### config.mk
export PLATFORM = ihp-sg13g2
export DESIGN_NAME = seq_booth_mult
export DESIGN_NICKNAME = d
export VERILOG_FILES = /design/src/rtl/seq_booth_mult.sv
export SDC_FILE = /design/constraint.sdc
export NUM_CORES = 1
export LEC_CHECK = 0
export ABC_AREA = 1
export ABC_CLOCK_PERIOD_IN_PS = 4500
export BUFFER_PORTS_ARGS = -buffer_cell sg13g2_buf_4
export CORE_MARGIN = 25
export CORE_UTILIZATION = 50
export CTS_CLUSTER_DIAMETER = 60
export CTS_CLUSTER_SIZE = 5
export DETAILED_ROUTE_END_ITERATION = 10
export GPL_TIMING_DRIVEN = 0
export PLACE_DENSITY_LB_ADDON = 0.05
export REMOVE_ABC_BUFFERS = 1
export SYNTH_ARGS = -nofsm -noshare
export SYNTH_HDL_FRONTEND = slang
export SYNTH_SLANG_ARGS = --single-unit
### constraint.sdc
create_clock -name clk -period 4.5 [get_ports clk]
set_clock_uncertainty 0.15 [all_clocks]
set_input_delay 0.45 -clock clk [delete_from_list [all_inputs] [get_ports clk]]
set_output_delay 0.45 -clock clk [all_outputs]
set_load 0.01 [all_outputs]
### src/rtl/seq_booth_mult.sv
// Sequential radix-2 Booth multiplier: one recoding step per clock.
// A WIDTH+1 accumulator keeps the 2*WIDTH-bit signed product exact for every operand pair.
module seq_booth_mult #(
  parameter int WIDTH = 32
) (
  input  logic               clk,
  input  logic               rst_n,
  input  logic               start,
  input  logic [WIDTH-1:0]   multiplicand,
  input  logic [WIDTH-1:0]   multiplier,
  output logic               ready,
  output logic               done,
  output logic [2*WIDTH-1:0] product
);
  // state | meaning
  // ----- | ---------------------------------------------
  // IDLE  | ready=1, waiting for start
  // RUN   | one Booth step per clock, WIDTH steps in total
  // DONE  | done=1 for one cycle, product valid
  localparam int CNT_W = $clog2(WIDTH);
  localparam logic [CNT_W-1:0] LAST = CNT_W'(WIDTH - 1);

  typedef enum logic [1:0] {IDLE, RUN, DONE} state_t;

  state_t           state;
  logic [WIDTH:0]   acc;
  logic [WIDTH:0]   mcand;
  logic [WIDTH:0]   sum;
  logic [WIDTH:0]   acc_nxt;
  logic [WIDTH-1:0] mq;
  logic [WIDTH-1:0] mq_nxt;
  logic             q_1;
  logic [CNT_W-1:0] cnt;

  // Add/subtract chosen by the Booth pair, then arithmetic shift of {acc, mq, q_1}.
  always_comb begin
    case ({mq[0], q_1})
      2'b01:   sum = acc + mcand;
      2'b10:   sum = acc - mcand;
      default: sum = acc;
    endcase
    acc_nxt = {sum[WIDTH], sum[WIDTH:1]};
    mq_nxt  = {sum[0], mq[WIDTH-1:1]};
  end

  always_ff @(posedge clk or negedge rst_n) begin
    if (!rst_n) begin
      state   <= IDLE;
      ready   <= 1'b1;
      done    <= 1'b0;
      product <= '0;
      acc     <= '0;
      mcand   <= '0;
      mq      <= '0;
      q_1     <= 1'b0;
      cnt     <= '0;
    end else begin
      case (state)
        IDLE: begin
          if (start) begin
            acc   <= '0;
            mq    <= multiplier;
            q_1   <= 1'b0;
            mcand <= {multiplicand[WIDTH-1], multiplicand};
            cnt   <= '0;
            ready <= 1'b0;
            state <= RUN;
          end
        end
        RUN: begin
          acc <= acc_nxt;
          mq  <= mq_nxt;
          q_1 <= mq[0];
          cnt <= cnt + CNT_W'(1);
          if (cnt == LAST) begin
            product <= {acc_nxt[WIDTH-1:0], mq_nxt};
            done    <= 1'b1;
            state   <= DONE;
          end
        end
        DONE: begin
          done  <= 1'b0;
          ready <= 1'b1;
          state <= IDLE;
        end
        default: state <= IDLE;
      endcase
    end
  end
endmodule
### ihp-sg13g2_excerpts/config.mk
# From ihp-sg13g2/config.mk (excerpt)
# A value set with ?= is a default, which the design's own settings replace.
export DONT_USE_CELLS += \
sg13g2_lgcp_1 \
sg13g2_sighold \
sg13g2_slgcp_1 \
sg13g2_dfrbp_2
export IO_PLACER_V ?= Metal2
export IO_PLACER_H ?= Metal3
export MIN_ROUTING_LAYER    ?= Metal2
export MAX_ROUTING_LAYER    ?= Metal5
### ihp-sg13g2_excerpts/tech.lef
# From ihp-sg13g2/lef/sg13g2_tech.lef (excerpt)
LAYER Metal1
  TYPE ROUTING ;
  DIRECTION HORIZONTAL ;
  PITCH 0.42 ;
  WIDTH 0.16 ;
END Metal1
LAYER Metal2
  TYPE ROUTING ;
  DIRECTION VERTICAL ;
  PITCH 0.48 ;
  WIDTH 0.20 ;
END Metal2
LAYER Metal3
  TYPE ROUTING ;
  DIRECTION HORIZONTAL ;
  PITCH 0.42 ;
  WIDTH 0.20 ;
END Metal3
LAYER Metal4
  TYPE ROUTING ;
  DIRECTION VERTICAL ;
  PITCH 0.48 ;
  WIDTH 0.20 ;
END Metal4
LAYER Metal5
  TYPE ROUTING ;
  DIRECTION HORIZONTAL ;
  PITCH 0.42 ;
  WIDTH 0.20 ;
END Metal5
# From ihp-sg13g2/lef/sg13g2_stdcell.lef (excerpt)
SITE CoreSite
  CLASS CORE ;
  SIZE 0.48 BY 3.78 ;
END CoreSite
### ihp-sg13g2_excerpts/setRC.tcl
# From ihp-sg13g2/setRC.tcl (excerpt)
# kohm/um and pF/um, for estimates until the routed wires are extracted.
set_layer_rc -layer Metal2 -resistance 2.53519E-03 -capacitance 1.69121E-04
set_layer_rc -layer Metal3 -resistance 1.54329E-03 -capacitance 1.82832E-04
set_layer_rc -layer Metal4 -resistance 6.31424E-04 -capacitance 1.66454E-04
set_layer_rc -layer Metal5 -resistance 6.84051E-04 -capacitance 8.57431E-05
set_wire_rc -signal -resistance 2.07259E-03 -capacitance 1.73072E-04
set_wire_rc -clock -resistance 2.48603E-03 -capacitance 1.44812E-04
### ihp-sg13g2_excerpts/cells.lib
/* Excerpt of the cell library that the flow read, with its values unchanged. Cells: for some kinds
   of gate, the type with the most total area after synthesis. Some cells of the worst setup path
   after synthesis are included. Delay tables are given for some arcs of that path. Everything else
   is left out. */
/* ihp-sg13g2/lib/sg13g2_stdcell_typ_1p20V_25C.lib */
library (sg13g2_stdcell_typ_1p20V_25C) {
  delay_model : table_lookup;
  capacitive_load_unit (1,pf);
  leakage_power_unit : "1pW";
  time_unit : "1ns";
  voltage_unit : "1V";
  nom_temperature : 25;
  nom_voltage : 1.2;
  operating_conditions (sg13g2_stdcell_typ_1p20V_25C) {
    process : 1;
    temperature : 25;
    voltage : 1.2;
  }
  lu_table_template (TIMING_DELAY_7x7ds1) {
    variable_1 : input_net_transition;
    variable_2 : total_output_net_capacitance;
  }
  cell (sg13g2_dfrbpq_1) {
    area : 48.9888;
    cell_leakage_power : 510.516;
    pin (Q) {
      direction : "output";
      function : "IQ";
      max_capacitance : 0.3;
      timing () {
        related_pin : "CLK";
        timing_sense : non_unate;
        timing_type : rising_edge;
        cell_fall (TIMING_DELAY_7x7ds1) {
          index_1 ("0.0186, 0.0966, 0.174, 0.3294, 0.6408, 1.263, 2.5074");
          index_2 ("0.001, 0.0234, 0.039, 0.0648, 0.108, 0.18, 0.3");
          values ( \
            "0.154285, 0.209118, 0.243731, 0.300859, 0.396453, 0.555453, 0.820278", \
            "0.191894, 0.246853, 0.281603, 0.338701, 0.434144, 0.593605, 0.857955", \
            "0.217177, 0.272107, 0.306819, 0.363899, 0.459339, 0.618299, 0.883161", \
            "0.253708, 0.308658, 0.343414, 0.400468, 0.495945, 0.654813, 0.919667", \
            "0.304544, 0.359502, 0.394272, 0.451322, 0.546755, 0.705678, 0.97054", \
            "0.373717, 0.428682, 0.463415, 0.520528, 0.615938, 0.774976, 1.03977", \
            "0.460282, 0.51517, 0.549932, 0.607023, 0.702482, 0.861511, 1.12629" \
          );
        }
      }
    }
    pin (CLK) {
      direction : "input";
      capacitance : 0.00276968;
    }
    pin (D) {
      direction : "input";
      capacitance : 0.00141962;
    }
    pin (RESET_B) {
      direction : "input";
      capacitance : 0.00508666;
    }
    ff (IQ,IQN) {
      clear : "RESET_B'";
      clocked_on : "CLK";
      next_state : "D";
    }
  }
  cell (sg13g2_inv_1) {
    area : 5.4432;
    cell_leakage_power : 63.0032;
    pin (Y) {
      direction : "output";
      function : "!(A)";
      max_capacitance : 0.3;
    }
    pin (A) {
      direction : "input";
      capacitance : 0.00286745;
    }
  }
  cell (sg13g2_nand2_1) {
    area : 7.2576;
    cell_leakage_power : 81.2456;
    pin (Y) {
      direction : "output";
      function : "!(A*B)";
      max_capacitance : 0.3;
      timing () {
        related_pin : "A";
        timing_sense : negative_unate;
        timing_type : combinational;
        cell_fall (TIMING_DELAY_7x7ds1) {
          index_1 ("0.0186, 0.0966, 0.174, 0.3294, 0.6408, 1.263, 2.5074");
          index_2 ("0.001, 0.0234, 0.039, 0.0648, 0.108, 0.18, 0.3");
          values ( \
            "0.0301493, 0.124142, 0.187883, 0.29313, 0.469409, 0.762919, 1.25192", \
            "0.0529312, 0.165599, 0.230177, 0.335584, 0.511926, 0.805905, 1.2946", \
            "0.0657727, 0.201198, 0.27019, 0.377409, 0.55381, 0.84744, 1.33675", \
            "0.083334, 0.257155, 0.338092, 0.455491, 0.636576, 0.930417, 1.41947", \
            "0.108238, 0.339725, 0.442995, 0.58445, 0.789091, 1.09727, 1.58804", \
            "0.142924, 0.458353, 0.594399, 0.778627, 1.03151, 1.38982, 1.91688", \
            "0.191579, 0.617376, 0.80621, 1.05328, 1.38733, 1.84044, 2.47157" \
          );
        }
      }
    }
    pin (A) {
      direction : "input";
      capacitance : 0.00288593;
    }
    pin (B) {
      direction : "input";
      capacitance : 0.00297812;
    }
  }
  cell (sg13g2_nor2_1) {
    area : 7.2576;
    pin (Y) {
      direction : "output";
      function : "!(A+B)";
      max_capacitance : 0.3;
      timing () {
        related_pin : "B";
        timing_sense : negative_unate;
        timing_type : combinational;
        cell_rise (TIMING_DELAY_7x7ds1) {
          index_1 ("0.0186, 0.0966, 0.174, 0.3294, 0.6408, 1.263, 2.5074");
          index_2 ("0.001, 0.0234, 0.039, 0.0648, 0.108, 0.18, 0.3");
          values ( \
            "0.0354437, 0.167884, 0.257977, 0.406183, 0.654438, 1.06774, 1.75696", \
            "0.0583183, 0.203188, 0.293381, 0.442158, 0.690831, 1.10461, 1.79402", \
            "0.0706742, 0.236449, 0.327929, 0.476635, 0.725244, 1.14, 1.82824", \
            "0.0875366, 0.294866, 0.395804, 0.54924, 0.798443, 1.21217, 1.90141", \
            "0.110238, 0.382659, 0.507416, 0.682432, 0.944948, 1.36212, 2.05097", \
            "0.139966, 0.503209, 0.664244, 0.885028, 1.19355, 1.64636, 2.34522", \
            "0.178398, 0.659607, 0.878351, 1.16965, 1.5666, 2.11326, 2.89652" \
          );
        }
      }
    }
    pin (A) {
      direction : "input";
      capacitance : 0.00304068;
    }
    pin (B) {
      direction : "input";
      capacitance : 0.00291906;
    }
  }
  cell (sg13g2_o21ai_1) {
    area : 9.072;
    cell_leakage_power : 126.64;
    pin (Y) {
      direction : "output";
      function : "!((A1+A2)*B1)";
      max_capacitance : 0.3;
    }
    pin (A1) {
      direction : "input";
      capacitance : 0.00337155;
    }
    pin (A2) {
      direction : "input";
      capacitance : 0.0033406;
    }
    pin (B1) {
      direction : "input";
      capacitance : 0.00320963;
    }
  }
  cell (sg13g2_xnor2_1) {
    area : 14.5152;
    cell_leakage_power : 194.767;
    pin (Y) {
      direction : "output";
      function : "!(A^B)";
      max_capacitance : 0.3;
    }
    pin (A) {
      direction : "input";
      capacitance : 0.00562179;
    }
    pin (B) {
      direction : "input";
      capacitance : 0.00508831;
    }
  }
}
* Yosys cells after proc, flatten, opt, wreduce, memory -nomap -nowiden *
Index checks and enable logic that the tools add are counted.

operators by class
  $add $sub $neg = 3
  equal/unequal tests = 7
  mux-type cells = 15
  reduce and logical (&&, ||, !) cells = 10

operator list
  kind                                                                    number
  33-bit one-hot mux with 2 select lines                                  2
  32-bit one-hot mux with 2 select lines                                  1
  33-bit adder                                                            1
  33-bit two-way mux                                                      1
  33-bit subtractor                                                       1
  32-bit two-way mux                                                      1
  2-bit AND reduction                                                     6
  5-bit one-hot mux with 2 select lines                                   1
  1-bit one-hot mux with 2 select lines                                   3
  2-bit nonzero test                                                      3
  5-bit by 1-bit adder with 5-bit output (second input constant)          1
  5-bit equality test (second input constant)                             1
  5-bit two-way mux                                                       1
  2-bit by 1-bit equality test with 1-bit output (second input constant)  2
  2-bit equality test (second input constant)                             2
  2-bit two-way mux                                                       2
  2-bit inequality test (second input constant)                           2
  2-bit one-hot mux with 2 select lines                                   1
  2-bit logical NOT                                                       1
  1-bit two-way mux                                                       2

storage, ports and cells
  register bits = 171
  input port bits = 67
  output and inout bits = 66
  word-level logic and storage cells = 44

* Logic depth before layout (Yosys ltp) *
  word-level depth = 3
  gate-level depth with buffers = 42
  mapped depth without buffers = 41

* Worst setup path before layout *
OpenSTA, ideal clock, no wires.

  path type = reg-to-reg
  start = register mcand[0]
  end = register acc[31]
  setup time = 0.117 ns
  data arrival time = 2.847 ns
  required time = 4.233 ns
  path slack = 1.386 ns
  cell stages (with the launch flop) = 37
  buffers on the path = 0
  period minus slack after synthesis = 3.114 ns
  cells stage by stage = dfrbpq_1 -> nor2_2 -> nand4_1 -> nor3_2 -> nand3_1 -> nor2_2 -> nand2_2 -> nor2_2 -> nand3_1 -> nor2_2 -> nand2_2 -> nor2_2 -> nand2_2 -> nor2_2 -> nand2_2 -> nor2_2 -> nand2_2 -> nor2_2 -> inv_2 -> nor2_2 -> nand3_1 -> o21ai_1 -> and2_1 -> xnor2_1 -> nand2b_1 -> nand2_2 -> nor2_1 -> nand2_2 -> nand2_2 -> nand2_2 -> nand2_2 -> nand2_1 -> nand2_2 -> nand3_1 -> nand2_1 -> nand3_1 -> nand2_1

between the ends
  cells in the longest elaborated chain, start to end = 3
  elaborated cells between the ends (all ways) = 4
  those cells by class = add/sub (2); mux (2)

ends and longest elaborated chain
  item                                                      line    RTL
  start, declared                                           27      logic [WIDTH:0] mcand;
  start signal, assigned                                    64      mcand <= {multiplicand[WIDTH-1], multiplicand};
  33-bit subtractor / 33-bit adder (equally long branches)  39, 38
  33-bit one-hot mux with 2 select lines *                  37      case ({mq[0], q_1})
  33-bit one-hot mux with 2 select lines *                  58      case (state)
  end signal, assigned                                      71      acc <= acc_nxt;
  end, declared                                             26      logic [WIDTH:0] acc;

Mark *: on every way between the ends. The rest lies on a longest branch, timed or not.
A chain may end at the register's enable or synchronous reset.

* Worst setup path in the final report *
  start = register mcand[0]
  end = register acc[30]

Same word-level chain as after synthesis.

* Use of the excerpt's cells after synthesis *
cells by type
  cell              number  total area (µm²)
  dfrbpq_1          170     8328.1
  nand2_1           257     1865.2
  o21ai_1           194     1760.0
  inv_1             142     772.9
  xnor2_1           42      609.6
  nor2_1            55      399.2
  other types (21)  265     2624.2
  all cells         1125    16359.2

* Worst setup path after synthesis, arc by arc *
OpenSTA, ideal clock, no wires.

start of the path
  path type = reg-to-reg
  launch clock arrival = 0.0000 ns

arc by arc
  cell               arc       edges         input slew (ns)  output load (pF)  cell delay (ns)
  dfrbpq_1           CLK to Q  rise to fall  0.0000           0.0173            0.1853
  nor2_2             A to Y    fall to rise  0.0613           0.0117            0.0859
  nand4_1            A to Y    rise to fall  0.0693           0.0142            0.1827
  nor3_2             C to Y    fall to rise  0.1920           0.0088            0.1262
  nand3_1            A to Y    rise to fall  0.1155           0.0112            0.1424
  nor2_2             B to Y    fall to rise  0.1263           0.0087            0.0860
  nand2_2            A to Y    rise to fall  0.0715           0.0083            0.0602
  nor2_2             B to Y    fall to rise  0.0462           0.0058            0.0541
  nand3_1            A to Y    rise to fall  0.0470           0.0083            0.0990
  nor2_2             B to Y    fall to rise  0.0955           0.0087            0.0792
  nand2_2            A to Y    rise to fall  0.0663           0.0083            0.0586
  nor2_2             B to Y    fall to rise  0.0453           0.0087            0.0631
  [... 13 more ...]  --        --            --               --                --
  nand2_2            A to Y    rise to fall  0.0512           0.0113            0.0610
  nor2_1             B to Y    fall to rise  0.0508           0.0060            0.0753
  nand2_2            B to Y    rise to fall  0.0727           0.0055            0.0607
  nand2_2            A to Y    fall to rise  0.0344           0.0108            0.0394
  nand2_2            A to Y    rise to fall  0.0421           0.0083            0.0512
  nand2_2            A to Y    fall to rise  0.0484           0.0058            0.0355
  nand2_1            A to Y    rise to fall  0.0278           0.0055            0.0522
  nand2_2            A to Y    fall to rise  0.0467           0.0058            0.0350
  nand3_1            A to Y    rise to fall  0.0351           0.0028            0.0607
  nand2_1            A to Y    fall to rise  0.0520           0.0062            0.0488
  nand3_1            B to Y    rise to fall  0.0426           0.0028            0.0727
  nand2_1            A to Y    fall to rise  0.0544           0.0014            0.0337

at the end point
  data arrival time = 2.8466 ns
  required time = 4.2325 ns
  path slack = 1.3859 ns

==> impl_metrics.toml <==
[outcome]
status = "finished with violations"
violations = "fanout limit"

[routing]
ant_nets = 0
vias = 8005
route.final.wire_length_um = 35120
metal2Wirelength_um = 17480
viasPerCell = 5.839
firstDrtPassIters = 5
drc = 0
drtIter0Drc = 347
wl_per_cell_um = 25.62
metal3WireLength_um = 16790
wl_metal4_um = 852

[grt]
grt_pass1_wl_um = 55380
grt_max_degree = 17
grtUsageTotal_pct = 8.733
grt_overflow = 0
grt_pass1_vias = 8350
antenna_found_initial = 0

[sta]
relSlewSlack_pct = 89.30
tns_ps = 0
min_period_ps = 3755
worst_slack_ps = 744.6
slew_viol_final = 0
worst_pin_slew_ps = 268.3
hold_viol_final = 0
fin_crit_sh_pct = 83.45
finalSetupViolCount = 0
fanout_violations = 1
rsz0062_at_grt = "no"
fmaxAchievable_mhz = 266.3

[synth]
ys_seq_elements = 170
synth_ff_type = "dfrbpq_1"
yosysTopAreaCell = "dfrbpq_1"
synth_area_leaders = "dfrbpq_1 (51%), nand2_1 (11%), o21ai_1 (11%)"
syn_inst = 1125
syn_avg_cell_area_um2 = 14.54
syn_area_um2 = 16360
synth_top_area_share_pct = 50.91
ys_seq_area_share_pct = 50.91
yosysWarnings = 1
yosysUniqueCellTypes = 27

[cells_and_area]
fin_nets = 1430
final_common_cell = "nand2_1"
final_cell_mix = "nand2_1 (257), o21ai_1 (194), dfrbpq_1 (170)"
stdcell_count = 1371
drive_gt1_share_pct = 15.46
nFillCells = 1706
diodes = 0
synthToLayoutAreaGrowth_pct = 23.39
fin_area_um2 = 20190
seqCellArea_um2 = 8328
multi_input_area_um2 = 6799

[die]
ioPinCount = 133
die_y_um = 230.9
num_rows = 47
die_area_um2 = 53310
core_um2 = 31980
tap_cells = 0
die_w_um = 230.9
start_util_pct = 51.16

[setup_path]
r2r-start = "mcand[0]"
crit_path_top_delay_cell = "nand4_1"
required_ps = 4580
startpoint_type = "flip-flop"
critical-path-max-stage-delay_ps = 250
r2r_cells = 33
reg2reg_slack_ps = 740
worst_ep_arrival_time_ps = 3840
path_max_fanout = 5
r2r-end = "acc[30]"
crit_path_end_kind = "flip-flop"
path_class = "reg -> reg"

[placed_design]
placed_cell_area_um2 = 18630
place.gp.congestion = 0.5225
place_inst = 1312
dpl.hpwl_um = 27110
pre_cts_slack_ps = 756.2
port_buffers = 132

[worst_hold_path]
worstHoldEndpoint = "mcand[13]"
worstHoldStart = "multiplicand[13]"
min_path_type = "in -> reg"
holdPathStages = 3

[clock_network]
postCtsSetupBuffers = 0
cts.path.max_buffers = 3
cts_sinks = 170
cts_root_buf = "buf_8"
clk_pin_slew_ps = 30
ctsResizeCount = 0
cts_tree = "done"
cts_made_buffers = 49
holdBufCountCts = 0
h-tree-depth = 5
clkLatencyLatePin_ps = 370

[job]
drv_cap = 0
## logic make-up (layout without fill, tap and decap cells)
| kind of cell | count (synthesis) | in the layout | synth area share, % |
|---|---|---|---|
| buffers and inverters | 199 | 445 | 7.542 |
| AND/OR/NAND/NOR | 409 | 409 | 19.64 |
| multiplexers | 7 | 7 | 0.7764 |
| AO/OA/AOI/OAI | 286 | 286 | 16.34 |
| flip-flops | 170 | 170 | 50.91 |
| XOR/XNOR | 54 | 54 | 4.791 |
## sequential cells by signal, summed over array words and instances, names as in the netlist
name,count
ready,1
cnt,5
acc,32
product,64
q_1,1
state,2
mcand,32
mq,32
done,1
## worst max path at each step
stage / cells after the start / endpoint / from
floorplan: 36 / acc[28] / q_1
global placement: 7 / cnt[1] / state[1]
detailed placement: 33 / acc[30] / mcand[0]
CTS: 33 / acc[30] / mcand[0]
global route: 34 / product[62] / mcand[0]
finish: 33 / acc[30] / mcand[0]
## Yosys cell counts (all sizes together), types with 18 or more instances
library cell	count
a21oi	54
a22oi	33
buf	54
dfrbpq	170
inv	145
nand2	272
nand2b	18
nand3	31
nor2	66
o21ai	194
xnor2	42
## per-layer routing
metal | part of all wire [%] | GRT usage (%) | up-vias
Metal5 | 0.014 | 0 | -
Metal4 | 2.4 | 0 | 2
Metal3 | 48 | 14.97 | 160
Metal2 | 50 | 20.48 | 3608
Metal1 | - | - | 4235
## cell type report
cell class	instances	area share, %
Clock inverter	10	0.2696
Sequential cell	170	41.25
Clock buffer	49	7.451
Multi-Input combinational cell	756	33.68
Inverter	145	3.937
Timing Repair Buffer	241	13.41
## metrics by stage
| stage | util, % | hold WS [ps] |
|---|---|---|
| 2_1_floorplan | - | 111.5 |
| 5_1_grt | 63.13 | 62.81 |
| 4_1_cts | 63.13 | 66.70 |
| 6_report | 63.13 | 89.72 |
| 3_3_place_gp | 55.78 | 126.3 |
| 3_5_place_dp | 58.25 | 129.5 |
## worst max-delay path: cells and delay by family (launching register included)
family          cells  cell delay, ps
xor+xnor            2             200
simple gates       27            2510
flops               1             210
compound gates      3             490
buf+inv             1              40
Power is left out: the tool's default activity adds up to more than one toggle a clock period on the data nets, which glitch-free logic cannot reach.
